$ cat src/rtl/ifetch_unit.sv
// rtl/ifetch_unit.sv - instruction fetch stage: PC, ROM index, fetch queue, redirects
// Optional IFETCH_MISALIGN_CHK_EN traps misaligned redirects into a sticky error state.
module ifetch_unit #(
    parameter int          XLEN       = 32,
    parameter int          ADDR_WIDTH = 5,
    parameter logic [31:0] RESET_PC   = 32'h0000_0000,
    parameter int          FQ_DEPTH   = 2
) (
    input  logic                  clk,
    input  logic                  rst,
    input  logic                  fetch_en,
    output logic [ADDR_WIDTH-1:0] imem_addr,
    input  logic [XLEN-1:0]       imem_instr,
    input  logic                  redirect_valid,
    input  logic [XLEN-1:0]       redirect_pc,
    output logic                  dec_valid,
    input  logic                  dec_ready,
    output logic [XLEN-1:0]       dec_instr,
    output logic [XLEN-1:0]       dec_pc,
    output logic                  fetch_err
);
    localparam int PW = $clog2(FQ_DEPTH);
    localparam logic [1:0] S_IDLE = 2'd0;
    localparam logic [1:0] S_RUN  = 2'd1;
    localparam logic [1:0] S_ERR  = 2'd2;
    localparam logic [XLEN-1:0] NOP = 32'h0000_0013;

    logic [1:0]      state;
    logic [XLEN-1:0] pc;
    logic [XLEN-1:0] last_pc;
    logic [XLEN-1:0] q_pc    [FQ_DEPTH];
    logic [XLEN-1:0] q_instr [FQ_DEPTH];
    logic [PW-1:0]   wr_ptr;
    logic [PW-1:0]   rd_ptr;
    logic [PW:0]     count;

    logic            full;
    logic            pop;
    logic            push;
    logic            redirect_take;
    logic            misalign;
    logic [XLEN-1:0] redirect_target;

    assign imem_addr     = pc[ADDR_WIDTH+1:2];
    assign full          = (count == (PW+1)'(FQ_DEPTH));
    assign dec_valid     = (count != '0);
    assign pop           = dec_valid & dec_ready;
    assign redirect_take = redirect_valid && (state != S_ERR);
    assign push          = (state == S_RUN) && !redirect_take && (!full || pop);

    assign dec_instr = dec_valid ? q_instr[rd_ptr] : NOP;
    assign dec_pc    = dec_valid ? q_pc[rd_ptr] : last_pc;

`ifdef IFETCH_MISALIGN_CHK_EN
    logic err_q;
    assign misalign        = redirect_take && (redirect_pc[1:0] != 2'b00);
    assign redirect_target = misalign ? redirect_pc : (redirect_pc & ~XLEN'(3));
    assign fetch_err       = err_q;
`else
    assign misalign        = 1'b0;
    assign redirect_target = redirect_pc & ~XLEN'(3);
    assign fetch_err       = 1'b0;
`endif

    // Queue storage needs no reset: count gates every read.
    always_ff @(posedge clk) begin
        if (push) begin
            q_pc[wr_ptr]    <= pc;
            q_instr[wr_ptr] <= imem_instr;
        end
    end

    always_ff @(posedge clk) begin
        if (!rst) begin
            state   <= S_IDLE;
            pc      <= RESET_PC;
            last_pc <= '0;
            wr_ptr  <= '0;
            rd_ptr  <= '0;
            count   <= '0;
`ifdef IFETCH_MISALIGN_CHK_EN
            err_q   <= 1'b0;
`endif
        end else begin
            last_pc <= dec_pc;
            if (redirect_take) begin
                pc     <= redirect_target;
                wr_ptr <= '0;
                rd_ptr <= '0;
                count  <= '0;
                if (misalign) begin
                    state <= S_ERR;
`ifdef IFETCH_MISALIGN_CHK_EN
                    err_q <= 1'b1;
`endif
                end
            end else begin
                case (state)
                    S_IDLE:  if (fetch_en)  state <= S_RUN;
                    S_RUN:   if (!fetch_en) state <= S_IDLE;
                    default: state <= state;
                endcase
                if (push) begin
                    wr_ptr <= wr_ptr + 1'b1;
                    pc     <= pc + 32'd4;
                end
                if (pop) begin
                    rd_ptr <= rd_ptr + 1'b1;
                end
                case ({push, pop})
                    2'b10:   count <= count + 1'b1;
                    2'b01:   count <= count - 1'b1;
                    default: count <= count;
                endcase
            end
        end
    end
endmodule

$ cat config.mk
export PLATFORM = ihp-sg13g2
export DESIGN_NAME = ifetch_unit
export DESIGN_NICKNAME = d
export VERILOG_FILES = /design/src/rtl/ifetch_unit.sv
export SDC_FILE = /design/constraint.sdc
export NUM_CORES = 1
export LEC_CHECK = 0
export CORE_MARGIN = 22
export CORE_UTILIZATION = 45
export CTS_CLUSTER_DIAMETER = 50
export DETAILED_ROUTE_END_ITERATION = 10
export DONT_BUFFER_PORTS = 1
export PLACE_DENSITY_LB_ADDON = 0.1
export SYNTH_ARGS = -nofsm -noshare
export SYNTH_HDL_FRONTEND = slang
export SYNTH_SLANG_ARGS = --single-unit
$ cat constraint.sdc
create_clock -name clk -period 3.5 [get_ports clk]
set_input_delay 0.175 -clock clk [delete_from_list [all_inputs] [get_ports clk]]
set_output_delay 0.175 -clock clk [all_outputs]
set_load 0.05 [all_outputs]
$ cat ihp-sg13g2_excerpts/config.mk
# Some lines of ihp-sg13g2/config.mk
# A value set with ?= is a default, which the design's own settings replace.
export DONT_USE_CELLS += \
sg13g2_lgcp_1 \
sg13g2_sighold \
sg13g2_slgcp_1 \
sg13g2_dfrbp_2
export IO_PLACER_V ?= Metal2
export IO_PLACER_H ?= Metal3
export CORE_MARGIN ?= 17.5
export PLACE_DENSITY ?= 0.65
export MIN_ROUTING_LAYER    ?= Metal2
export MAX_ROUTING_LAYER    ?= Metal5
$ cat ihp-sg13g2_excerpts/tech.lef
# Some lines of ihp-sg13g2/lef/sg13g2_tech.lef
LAYER Metal2
  TYPE ROUTING ;
  DIRECTION VERTICAL ;
  PITCH 0.48 ;
  WIDTH 0.20 ;
END Metal2
LAYER Metal3
  TYPE ROUTING ;
  DIRECTION HORIZONTAL ;
  PITCH 0.42 ;
  WIDTH 0.20 ;
END Metal3
LAYER Metal4
  TYPE ROUTING ;
  DIRECTION VERTICAL ;
  PITCH 0.48 ;
  WIDTH 0.20 ;
END Metal4
LAYER Metal5
  TYPE ROUTING ;
  DIRECTION HORIZONTAL ;
  PITCH 0.42 ;
  WIDTH 0.20 ;
END Metal5
# Some lines of ihp-sg13g2/lef/sg13g2_stdcell.lef
SITE CoreSite
  CLASS CORE ;
  SIZE 0.48 BY 3.78 ;
END CoreSite
$ cat ihp-sg13g2_excerpts/setRC.tcl
# Some lines of ihp-sg13g2/setRC.tcl
# Resistance in kohm and capacitance in pF, per um of wire. Final timing uses extracted values instead.
set_layer_rc -layer Metal2 -resistance 2.53519E-03 -capacitance 1.69121E-04
set_layer_rc -layer Metal3 -resistance 1.54329E-03 -capacitance 1.82832E-04
set_layer_rc -layer Metal4 -resistance 6.31424E-04 -capacitance 1.66454E-04
set_layer_rc -layer Metal5 -resistance 6.84051E-04 -capacitance 8.57431E-05
set_wire_rc -signal -resistance 2.07259E-03 -capacitance 1.73072E-04
set_wire_rc -clock -resistance 2.48603E-03 -capacitance 1.44812E-04
$ cat ihp-sg13g2_excerpts/cells.lib
/* An excerpt, not the whole library; the values are those that the flow read. It holds, for a
   selection of cell families, the type with the most total area after synthesis of the first run.
   Some cells of the worst setup path after layout of the first run are included. Delay tables are
   given for some arcs of that path. Other cells, attributes and tables are omitted. */
/* ihp-sg13g2/lib/sg13g2_stdcell_typ_1p20V_25C.lib */
library (sg13g2_stdcell_typ_1p20V_25C) {
  delay_model : table_lookup;
  capacitive_load_unit (1,pf);
  leakage_power_unit : "1pW";
  time_unit : "1ns";
  voltage_unit : "1V";
  nom_temperature : 25;
  nom_voltage : 1.2;
  operating_conditions (sg13g2_stdcell_typ_1p20V_25C) {
    process : 1;
    temperature : 25;
    voltage : 1.2;
  }
  lu_table_template (TIMING_DELAY_7x7ds1) {
    variable_1 : input_net_transition;
    variable_2 : total_output_net_capacitance;
  }
  cell (sg13g2_a21oi_1) {
    area : 9.072;
    cell_leakage_power : 114.477;
    pin (Y) {
      direction : "output";
      function : "!((A1*A2)+B1)";
      max_capacitance : 0.3;
    }
    pin (A1) {
      direction : "input";
      capacitance : 0.00301392;
    }
    pin (A2) {
      direction : "input";
      capacitance : 0.00304949;
    }
    pin (B1) {
      direction : "input";
      capacitance : 0.00287829;
    }
  }
  cell (sg13g2_dfrbpq_1) {
    area : 48.9888;
    cell_leakage_power : 510.516;
    pin (Q) {
      direction : "output";
      function : "IQ";
      max_capacitance : 0.3;
    }
    pin (CLK) {
      direction : "input";
      capacitance : 0.00276968;
    }
    pin (D) {
      direction : "input";
      capacitance : 0.00141962;
    }
    pin (RESET_B) {
      direction : "input";
      capacitance : 0.00508666;
    }
    ff (IQ,IQN) {
      clear : "RESET_B'";
      clocked_on : "CLK";
      next_state : "D";
    }
  }
  cell (sg13g2_dlygate4sd3_1) {
    area : 16.3296;
    pin (X) {
      direction : "output";
      function : "A";
      max_capacitance : 0.3;
      timing () {
        related_pin : "A";
        timing_sense : positive_unate;
        timing_type : combinational;
        cell_fall (TIMING_DELAY_7x7ds1) {
          index_1 ("0.0186, 0.0966, 0.174, 0.3294, 0.6408, 1.263, 2.5074");
          index_2 ("0.001, 0.0234, 0.039, 0.0648, 0.108, 0.18, 0.3");
          values ( \
            "0.35893, 0.437052, 0.476526, 0.536837, 0.634141, 0.794506, 1.061", \
            "0.402075, 0.480173, 0.51913, 0.579847, 0.677245, 0.837373, 1.10383", \
            "0.438218, 0.516379, 0.555918, 0.616099, 0.71346, 0.873871, 1.14025", \
            "0.499116, 0.577275, 0.61644, 0.677031, 0.774362, 0.93469, 1.20117", \
            "0.593103, 0.671387, 0.710501, 0.770994, 0.868489, 1.02876, 1.29527", \
            "0.727564, 0.805561, 0.84478, 0.905353, 1.00285, 1.16316, 1.42966", \
            "0.90967, 0.988401, 1.02775, 1.08858, 1.18601, 1.34632, 1.61288" \
          );
        }
      }
    }
    pin (A) {
      direction : "input";
      capacitance : 0.00150175;
    }
  }
  cell (sg13g2_mux2_1) {
    area : 18.144;
    cell_leakage_power : 246.339;
    pin (X) {
      direction : "output";
      function : "(!S*A0)+(S*A1)";
      max_capacitance : 0.3;
    }
    pin (A0) {
      direction : "input";
      capacitance : 0.00278055;
    }
    pin (A1) {
      direction : "input";
      capacitance : 0.00288461;
    }
    pin (S) {
      direction : "input";
      capacitance : 0.00505031;
    }
  }
  cell (sg13g2_nand2_1) {
    area : 7.2576;
    cell_leakage_power : 81.2456;
    pin (Y) {
      direction : "output";
      function : "!(A*B)";
      max_capacitance : 0.3;
    }
    pin (A) {
      direction : "input";
      capacitance : 0.00288593;
    }
    pin (B) {
      direction : "input";
      capacitance : 0.00297812;
    }
  }
  cell (sg13g2_or4_1) {
    area : 14.5152;
    pin (X) {
      direction : "output";
      function : "(A+B+C+D)";
      max_capacitance : 0.3;
      timing () {
        related_pin : "B";
        timing_sense : positive_unate;
        timing_type : combinational;
        cell_fall (TIMING_DELAY_7x7ds1) {
          index_1 ("0.0186, 0.0966, 0.174, 0.3294, 0.6408, 1.263, 2.5074");
          index_2 ("0.001, 0.0234, 0.039, 0.0648, 0.108, 0.18, 0.3");
          values ( \
            "0.181325, 0.268258, 0.309495, 0.371542, 0.469797, 0.630878, 0.897487", \
            "0.207851, 0.294941, 0.336359, 0.39829, 0.496781, 0.65741, 0.924235", \
            "0.227657, 0.315357, 0.35701, 0.419156, 0.517663, 0.678368, 0.945088", \
            "0.258387, 0.349032, 0.391333, 0.45422, 0.553224, 0.714335, 0.981001", \
            "0.302247, 0.398725, 0.442148, 0.507058, 0.606433, 0.768389, 1.03559", \
            "0.357029, 0.466293, 0.512459, 0.57855, 0.680087, 0.842298, 1.10993", \
            "0.432133, 0.563084, 0.615348, 0.686853, 0.790873, 0.955316, 1.22272" \
          );
        }
      }
    }
    pin (A) {
      direction : "input";
      capacitance : 0.00258785;
    }
    pin (B) {
      direction : "input";
      capacitance : 0.00249715;
    }
    pin (C) {
      direction : "input";
      capacitance : 0.00246439;
    }
    pin (D) {
      direction : "input";
      capacitance : 0.00238229;
    }
  }
}
# == The excerpt's cells in the synthesized netlist of the first run ==
# synth_cells_by_type
cell,count,area_um2
dfrbpq_1,192,9405.8
mux2_1,128,2322.4
a21oi_1,92,834.6
nand2_1,78,566.1
or4_1,1,14.5
types not in the excerpt (26),360,3474.6
total,851,16618.1

# == Worst setup path after layout of the first run, arc by arc ==
# Loads are pin plus wire capacitance. Wire resistance can move a delay away from a plain table lookup.
# layout_launch
path_type,flip-flop to flip-flop
launch_clock_arrival_ns,0.3728
# layout_arcs
cell,arc,edge_in_out,wire_delay_in_ns,in_slew_ns,fanout,load_cap_pF,cell_delay_ns
dfrbpq_1,CLK->Q,rise->rise,0.0000,0.0294,8,0.0951,0.4242
nand4_1,A->Y,rise->fall,0.0006,0.3869,8,0.0401,0.5219
or4_1,B->X,fall->fall,0.0011,0.4839,3,0.0151,0.3388
nor4_1,C->Y,fall->rise,0.0002,0.0875,1,0.0076,0.1973
mux2_1,S->X,rise->fall,0.0001,0.1877,1,0.0024,0.2002
dlygate4sd3_1,A->X,fall->fall,0.0000,0.0336,1,0.0044,0.3791
nor2_1,A->Y,fall->rise,0.0000,0.0408,1,0.0017,0.0531
# layout_capture
t_arrival_ns,2.4895
required_time_ns,3.7511
setup_slack_ns,1.2616

==> results of run 1 <==
==> power groups by stage <==
stage	Clock (mW)	Combinational [mW]	Sequential [mW]
after CTS	2.07	0.395	3.38
final	2.03	0.399	3.37
after floorplan	0	0.318	3.36
after detailed placement	0	0.328	3.40
after global routing	2.15	0.443	3.39
after global placement	0	0.323	3.40
==> sequential cells by signal (all words and copies together) (netlist names), named ones only <==
register and cells:
q_pc 60, rd_ptr 1, pc 30, state 1
q_instr 64, count 2, wr_ptr 1, last_pc 32
==> cell usage after synthesis (all sizes together), types with 2 or more instances <==
library cell / count
a21o: 2
a21oi: 92
and2: 41
and3: 2
and4: 8
buf: 81
dfrbpq: 192
inv: 11
mux2: 128
nand2: 78
nand2b: 33
nand3: 18
nand3b: 2
nand4: 10
nor2: 13
nor2b: 34
nor3: 20
nor4: 3
o21ai: 54
or2: 5
xnor2: 8
xor2: 12
==> worst reg2reg max path: cells and delay by family (launching register included) <==
family	cells	stage delay [ps]
AND/OR/NAND/NOR	4	1110
buffers and inverters	1	380
flip-flops	1	420
multiplexers	1	200
==> final timing paths <==
check,start,to,slack (ps),cells past startpoint
min,redirect_valid,pc[4]$_SDFFE_PN0P_,10,3
max,pc[4]$_SDFFE_PN0P_,pc[31]$_SDFFE_PN0P_,1260,6
min reg2reg,q_pc[0][26]$_DFFE_PP_,q_pc[0][26]$_DFFE_PP_,310,1
max reg2reg,pc[4]$_SDFFE_PN0P_,pc[31]$_SDFFE_PN0P_,1260,6
==> cells in the final DEF (no fill, tap or decap), types with 16 or more instances in the layout <==
cell           netlist  final
a21oi_1             92     92
and2_1              41     41
buf_1               49     74
buf_16               0     16
buf_8                6     33
dfrbpq_1           192    192
dlygate4sd3_1        0     73
mux2_1             128    128
nand2_1             78     78
nand2b_1            33     33
nand3_1             18     18
nor2b_1             34     34
nor3_1              17     17
o21ai_1             54     54
tiehi                1    192
==> final cells by class <==
| cell class | count | area share (%) |
|---|---|---|
| timing repair buffer | 148 | 8.52 |
| sequential | 192 | 45.9 |
| clock buffer | 49 | 7.35 |
| tie | 193 | 6.84 |
| multi-input combinational | 565 | 31.0 |
| inverter | 11 | 0.293 |
==> logic make-up (layout without fill, tap and decap cells) <==
family	after synthesis	after routing
buffers and inverters	92	208
AOI/OAI and AO/OA	149	149
DFF	192	192
xor gates and xnor gates	20	20
and+or+nand+nor	268	268
muxes	128	128
other	2	193
==> what timing repair did <==
action / CTS / global route
hold buffers: 71 / 2
hold endpoints to repair: 127 / 1
setup buffers: 0 / 0
==> stage by stage <==
stage | worst slack, ps | power (mW) | cell area [um2] | util [%]
floorplan | 2180 | 3.67 | 18000 | -
global placement | 1470 | 3.72 | 17700 | 48.8
detailed placement | 1480 | 3.73 | 17700 | 48.8
CTS | 1260 | 5.84 | 20400 | 56.1
global route | 1090 | 5.99 | 20500 | 56.4
finish | 1260 | 5.80 | 20500 | 56.4
==> routing by layer <==
layer / global-route usage, % / wire length, um / vias up
Metal1: - / - / 3471
Metal2: 17.6 / 16500 / 2761
Metal3: 12.3 / 14500 / 29
Metal4: 0.0796 / 206 / 0
Metal5: 0 / 0 / -
==> metrics, run 1 <==
Tightest Pin Transition 648 ps; CTS tree built; FF+latch count, synth 192; Die Area 55800 um2; final hold viol count 0; Nets 1229; Die Wd 236 um; global-route wire length before repair 46.4 mm; Sink Count 192; Tot GR Track Use 7.35%; # setup viols final 0; failing checks max-fanout violations; static leakage 1120 nW; Placer Congestion 0.518; CP Data Required Time 3750 ps; GR Overflow Total 0; vias per cell 5.41; worst rel slew slack 74.2%; Starting DRT DRC Count 210; Reg clk slew, reported paths 30 ps; status complete, but fails checks; synth warn 1; total CTS buffers 49; Core Box Area 36300 um2; Psw 0.949 mW; Yosys top cell by area dfrbpq_1; Synth top area share 56.6%; fin crit period 2240 ps; area of the multi-input gates 6360 um2; IO Pins 140; Netlist cell types 31; via count 6261; # Taps 0; non-filler cells, final 1158; post-synthesis simple-gate area fraction 14.3%; hold crit path type in -> reg; largest net degree at the start of global routing 53; DRT Pass-1 Iters 4; max incr delay on CP 520 ps; DRC viols 0; largest family of logic cells by synthesized area simple AND/OR/NAND/NOR gates; arrival time worst endpoint 2490 ps; die height 236 um; register area share after synthesis 56.6%; Slew Viols, Final 0; detailed placement HPWL 22.3 mm; PD cells 283 nW/um2; multiplexer share of the synthesized area 14.0%; Fill cells 1900; Port Buffers 0; CP Class reg -> reg; vias in the first global route 6599; WP buf/inv 1; clock skew 8.48 ps; RSZ-0062 raised after global routing false; Avg Synthesized Cell Area 19.5 um2; Clk pwr share 35.0%; sequential share of power 58.1%; Routed wire per std cell 26.9 um; Initial Util 45.8%; nature of the critical path endpoint register; clk buf depth 3; VDD IR-drop max 3.56 mV; Post-Synthesis Cells 851; sequential cell area 9410 um2; XOR/XNOR Fraction of Synth Area 1.75%; cell area after synthesis 16600 um2; Top FF cell, synth dfrbpq_1; CP delay by family, top simple AND/OR/NAND/NOR gates; achievable frequency 0.447 GHz; worst-skew pair later-pin latency 380 ps; top cells by area, synth dfrbpq_1 57%, mux2_1 14%, a21oi_1 5.0%, nand2_1 3.4%, o21ai_1 2.9%; Max Cap Violations 0; period utilization 64.0%; root buf cell buf_8; H-tree depth 5; Post-CTS Resized 0; crit path max-delay cell type nand4_1; WL final 31.2 mm; Fin Hold WS 9.73 ps; Layout area overhead 23.2%; Rows 50; number of inserted diodes 0; setup TNS 0 ps; Int Pwr 4.85 mW; critical path, cell by cell nand4_1 -> or4_1 -> nor4_1 -> mux2_1 -> dlygate4sd3_1 -> nor2_1; type of origin of the critical path register; Combinational Power Share 6.9%; layout cell share with drive strength beyond 1 4.66%; antenna violation net count after detailed routing 0; post-synthesis compound-gate area fraction 8.21%; sw frac 16.4%; placed cell count 1027; initial antenna violation count 0; max-fanout violation count 1; crit-path max FO 8
Power figures use the tool's default switching activity.
==> run 2: changes to the inputs <==
==> constraint.sdc (replaced) <==
create_clock -name clk -period 2.3 [get_ports clk]
set_input_delay 0.115 -clock clk [delete_from_list [all_inputs] [get_ports clk]]
set_output_delay 0.115 -clock clk [all_outputs]
set_load 0.05 [all_outputs]
==> metrics, run 2 (synthesized netlist as in run 1, its figures left out) <==
status complete, but fails checks (unchanged); failing checks max-fanout violations (unchanged); H-tree depth 5 (unchanged); Placer Congestion 0.519 (was 0.518); clock skew 11.3 ps (was 8.48 ps); # setup viols final 0 (unchanged); global-route wire length before repair 47.0 mm (was 46.4 mm); CP Data Required Time 2180 ps (was 3750 ps); Die Wd 236 um (unchanged); Rows 50 (unchanged); worst rel slew slack 74.1% (was 74.2%); Tot GR Track Use 7.40% (was 7.35%); setup TNS 0 ps (unchanged); area of the multi-input gates 6360 um2 (about the same); fin crit period 1970 ps; Reg clk slew, reported paths 30 ps (about the same); clk buf depth 3 (unchanged); GR Overflow Total 0 (unchanged); DRT Pass-1 Iters 4 (unchanged); hold crit path type in -> reg (unchanged); Routed wire per std cell 26.3 um (was 26.9 um); detailed placement HPWL 22.6 mm (was 22.3 mm); Starting DRT DRC Count 219 (was 210); Die Area 55800 um2 (unchanged); VDD IR-drop max 4.92 mV (was 3.56 mV); # Taps 0 (unchanged); antenna violation net count after detailed routing 0 (unchanged); crit-path max FO 8 (unchanged); PD cells 426 nW/um2 (was 283 nW/um2); Largest Register q_instr (unchanged); final worst setup slack 328 ps (was 1260 ps); worst-skew pair later-pin latency 380 ps (about the same); CTS tree built (unchanged); Core Box Area 36300 um2 (unchanged); Largest register FFs 64 (unchanged); CP Class reg -> out (was reg -> reg); period utilization 85.8%; number of inserted diodes 0 (unchanged); vias in the first global route 6902 (was 6599); WL final 31.4 mm (was 31.2 mm); via count 6425 (was 6261); static leakage 1110 nW (was 1120 nW); Layout area overhead 24.7% (was 23.2%); DRC viols 0 (unchanged); most frequent cells in the layout 192 x dfrbpq_1, 192 x tiehi, 128 x mux2_1 (unchanged); hold depth 4 (was 3); Port Buffers 0 (unchanged); reg2reg path depth 6 (unchanged); layout cell share with drive strength beyond 1 5.03% (was 4.66%); Sink Count 192 (unchanged); arrival time worst endpoint 1860 ps (was 2490 ps); Nets 1265 (was 1229); Initial Util 45.8% (unchanged); RSZ-0062 raised after global routing false (unchanged); root buf cell buf_8 (unchanged); Max Cap Violations 0 (unchanged); vias per cell 5.38 (was 5.41); type of origin of the critical path register (unchanged); die height 236 um (unchanged); total CTS buffers 49 (unchanged); Slew Viols, Final 0 (unchanged); pre-CTS WS 567 ps (was 1480 ps); Tightest Pin Transition 650 ps (was 648 ps); sequential cell area 9410 um2 (unchanged); final hold viol count 0 (unchanged); nature of the critical path endpoint primary output (was register); achievable frequency 0.507 GHz; Largest regs q_instr (64), q_pc (60), last_pc (32) (unchanged); Fill cells 1887 (was 1900); post-CTS repair timing setup buffer count 0 (unchanged); largest net degree at the start of global routing 59 (was 53); initial antenna violation count 0 (unchanged); max-fanout violation count 1 (unchanged); Power Total 8.83 mW (was 5.80 mW); IO Pins 140 (unchanged)
run 2: worst paths after layout:
check	start	to	slack (ps)
worst max-delay path	count[1]$_SDFFE_PP0P_	dec_pc[22]	330
worst min-delay path	dec_ready	wr_ptr$_SDFFE_PP0P_	140
worst max register to register	pc[3]$_SDFFE_PN0P_	pc[14]$_SDFFE_PN0P_	560
worst min register to register	q_pc[0][2]$_DFFE_PP_	q_pc[0][2]$_DFFE_PP_	310
run 2: repair_timing:
action                                 CTS  global route
hold buffers                            69             0
resized for setup                        0             1
setup endpoints to repair                0             3
endpoints found under the hold margin  132             0
run 2: area by class of cell:
class,count,share of cell area [%]
multi-input combinational,565,30.7
clock buffer,49,7.26
sequential,192,45.4
timing repair buffer,184,9.59
tie,193,6.76
inverter,11,0.289
run 2: power by group:
part           total, mW  switching (mW)  internal, mW
combinational      0.624           0.291         0.333
clock               3.08            1.02          2.06
sequential          5.12           0.134          4.99
total               8.83            1.44          7.39
run 2: worst max-delay path, cell delays in order (launching register included):
cell	delay, ps
dfrbpq_1	180
buf_1	130
nor2_2	180
buf_1	190
buf_1	210
buf_1	200
nand2_1	80
o21ai_1	60
buf_1	240
run 2: metrics by stage:
stage,instances,hold slack [ps],instance area (um2),utilization [%]
5_1_grt,1194,126,20700,57.1
3_5_place_dp,1063,231,18000,49.6
6_report,1194,144,20700,57.1
3_3_place_gp,1063,227,18000,49.6
2_1_floorplan,1042,222,18000,-
4_1_cts,1181,119,20600,56.8
run 2: per-layer routing:
metal	up-vias	global-route usage, %	wire length, um
Metal1	3541	-	-
Metal2	2849	17.8	16700
Metal5	-	0	0
Metal3	35	12.4	14600
Metal4	0	0	97
==> run 3: changes to the inputs <==
--- a/config.mk
+++ b/config.mk
@@ -5,6 +5,8 @@
 export SDC_FILE = /design/constraint.sdc
 export NUM_CORES = 1
 export LEC_CHECK = 0
+export CELL_PAD_IN_SITES_DETAIL_PLACEMENT = 0
+export CELL_PAD_IN_SITES_GLOBAL_PLACEMENT = 1
 export CORE_MARGIN = 22
 export CORE_UTILIZATION = 45
 export CTS_CLUSTER_DIAMETER = 50
==> metrics, run 3 (synthesized netlist as in run 1, its figures left out) <==
status complete, but fails checks (unchanged); failing checks max-fanout violations (unchanged); hold crit path type in -> reg (unchanged); reg2reg start pc[6]$_SDFFE_PN0P_ (was pc[3]$_SDFFE_PN0P_); CP Class reg -> reg (was reg -> out); GR Overflow Total 0 (unchanged); Final Cell Area 20900 um2 (was 20700 um2); most crowded layer after global routing Metal2 (unchanged); initial antenna violation count 0 (unchanged); Port Buffers 0 (unchanged); Slew Viols, Final 0 (unchanged); largest net degree at the start of global routing 58 (was 59); CP Data Required Time 2550 ps (was 2180 ps); H-tree depth 5 (unchanged); global-route wire length before repair 46.9 mm (was 47.0 mm); Reg clk slew, reported paths 30 ps (about the same); Tightest Pin Transition 654 ps (was 650 ps); Starting DRT DRC Count 199 (was 219); Largest regs q_instr (64), q_pc (60), last_pc (32) (unchanged); root buf cell buf_8 (unchanged); Metal4 Track Usage GR 0.0398% (was 0%); nature of the critical path endpoint register (was primary output); crit-path max FO 7 (was 8); VDD IR-drop max 5.14 mV (was 4.92 mV); arrival time worst endpoint 2270 ps (was 1860 ps); Fin Hold WS 26.1 ps (was 144 ps); Die Area 55800 um2 (unchanged); PD cells 424 nW/um2 (was 426 nW/um2); die height 236 um (unchanged); Initial Util 45.8% (unchanged); vias in the first global route 6835 (was 6902); Largest register FFs 64 (unchanged); Worst R2R Setup Slack 290 ps (was 560 ps); Core Box Area 36300 um2 (unchanged); type of origin of the critical path register (unchanged); Layout area overhead 25.5% (was 24.7%); # Taps 0 (unchanged); final hold viol count 0 (unchanged); Die Wd 236 um (unchanged); Placed Area 18000 um2 (about the same); Rows 50 (unchanged); most frequent cells in the layout 192 x dfrbpq_1, 192 x tiehi, 128 x mux2_1 (unchanged); Metal3 GRT Util 12.1% (was 12.4%); hold depth 3 (was 4); IO Pins 140 (unchanged); fin crit period 2010 ps (was 1970 ps); detailed placement HPWL 22.4 mm (was 22.6 mm); reg2reg path depth 6 (unchanged); clk buf depth 3 (unchanged); worst-skew pair later-pin latency 370 ps (was 380 ps); Nets 1273 (was 1265); Util after Layout 57.5% (was 57.1%); max-fanout violation count 1 (unchanged); DRT Pass-1 Iters 4 (unchanged); CTS tree built (unchanged); number of inserted diodes 0 (unchanged); via count 6329 (was 6425); Placer Congestion 0.510 (was 0.519); worst rel slew slack 73.9% (was 74.1%); Reg-to-Reg End pc[27]$_SDFFE_PN0P_ (was pc[14]$_SDFFE_PN0P_); Sink Count 192 (unchanged); antenna violation net count after detailed routing 0 (unchanged); Routed wire per std cell 26.2 um (was 26.3 um); RSZ-0062 raised after global routing false (unchanged); static leakage 1090 nW (was 1110 nW); Largest Register q_instr (unchanged); total CTS buffers 49 (unchanged); achievable frequency 0.497 GHz (was 0.507 GHz); Max Cap Violations 0 (unchanged); WL final 31.5 mm (was 31.4 mm); # setup viols final 0 (unchanged); period utilization 87.5% (was 85.8%); setup TNS 0 ps (unchanged); vias per cell 5.27 (was 5.38); clock skew 5.93 ps (was 11.3 ps); Tot GR Track Use 7.41% (was 7.40%); layout cell share with drive strength beyond 1 4.58% (was 5.03%); DRC viols 0 (unchanged); hold path start redirect_valid (was dec_ready); routing usage on Metal2 18.2% (was 17.8%)
## run 3: cell types whose count changed in the layout (fill, tap and decap cells not counted)
cell and change:
nor2_1 +1, buf_2 -4, dlygate4sd3_1 +12, nor2_2 -1
buf_8 -1, buf_4 +1
## run 3: metal layers
layer,up-vias,wire (um)
Metal4,0,139
Metal5,-,0
Metal1,3551,-
Metal3,30,14200
Metal2,2748,17100
## run 3: final cells by class
class                   instances  area, um2
fillers                      1925      15400
flip-flops and latches        192       9410
multi-input cells             565       6360
repair buffers                192       2140
clock buffers                  49       1500
tie cells                     193       1400
inverters                      11       59.9
## run 3: worst max-delay path, cell delays in order (launching register included)
cell and delay, ps:
dfrbpq_1 400, nand4_1 350, or4_1 310, nor3_2 230, a21oi_1 120, nand3b_1 110
dlygate4sd3_1 380
## run 3: worst max-delay path by stage
stage	start	end	slack, ps	cells after the start
floorplan	count[1]$_SDFFE_PP0P_	last_pc[10]$_SDFF_PN0_	980	6
global placement	pc[2]$_SDFFE_PN0P_	pc[24]$_SDFFE_PN0P_	570	6
detailed placement	pc[2]$_SDFFE_PN0P_	pc[24]$_SDFFE_PN0P_	570	6
CTS	rst	pc[27]$_SDFFE_PN0P_	200	5
global route	count[1]$_SDFFE_PP0P_	dec_pc[24]	130	8
finish	pc[6]$_SDFFE_PN0P_	pc[27]$_SDFFE_PN0P_	290	6
## run 3: through the flow
stage | total power [mW] | worst slack, ps | instances
2_1_floorplan | 5.59 | 978 | 1042
3_3_place_gp | 5.67 | 573 | 1063
3_5_place_dp | 5.68 | 568 | 1063
4_1_cts | 8.90 | 204 | 1193
5_1_grt | 9.13 | 125 | 1202
6_report | 8.84 | 288 | 1202
## run 3: timing repair
item	CTS	global route
endpoints found under the setup margin	0	0
endpoints found under the hold margin	132	0
hold buffers	81	0
setup buffers	0	0
resized for setup	0	0
## run 3: power breakdown
group,internal [mW],total (mW),switching (mW)
registers,4.99,5.12,0.136
logic,0.343,0.627,0.284
clock network,2.06,3.09,1.02
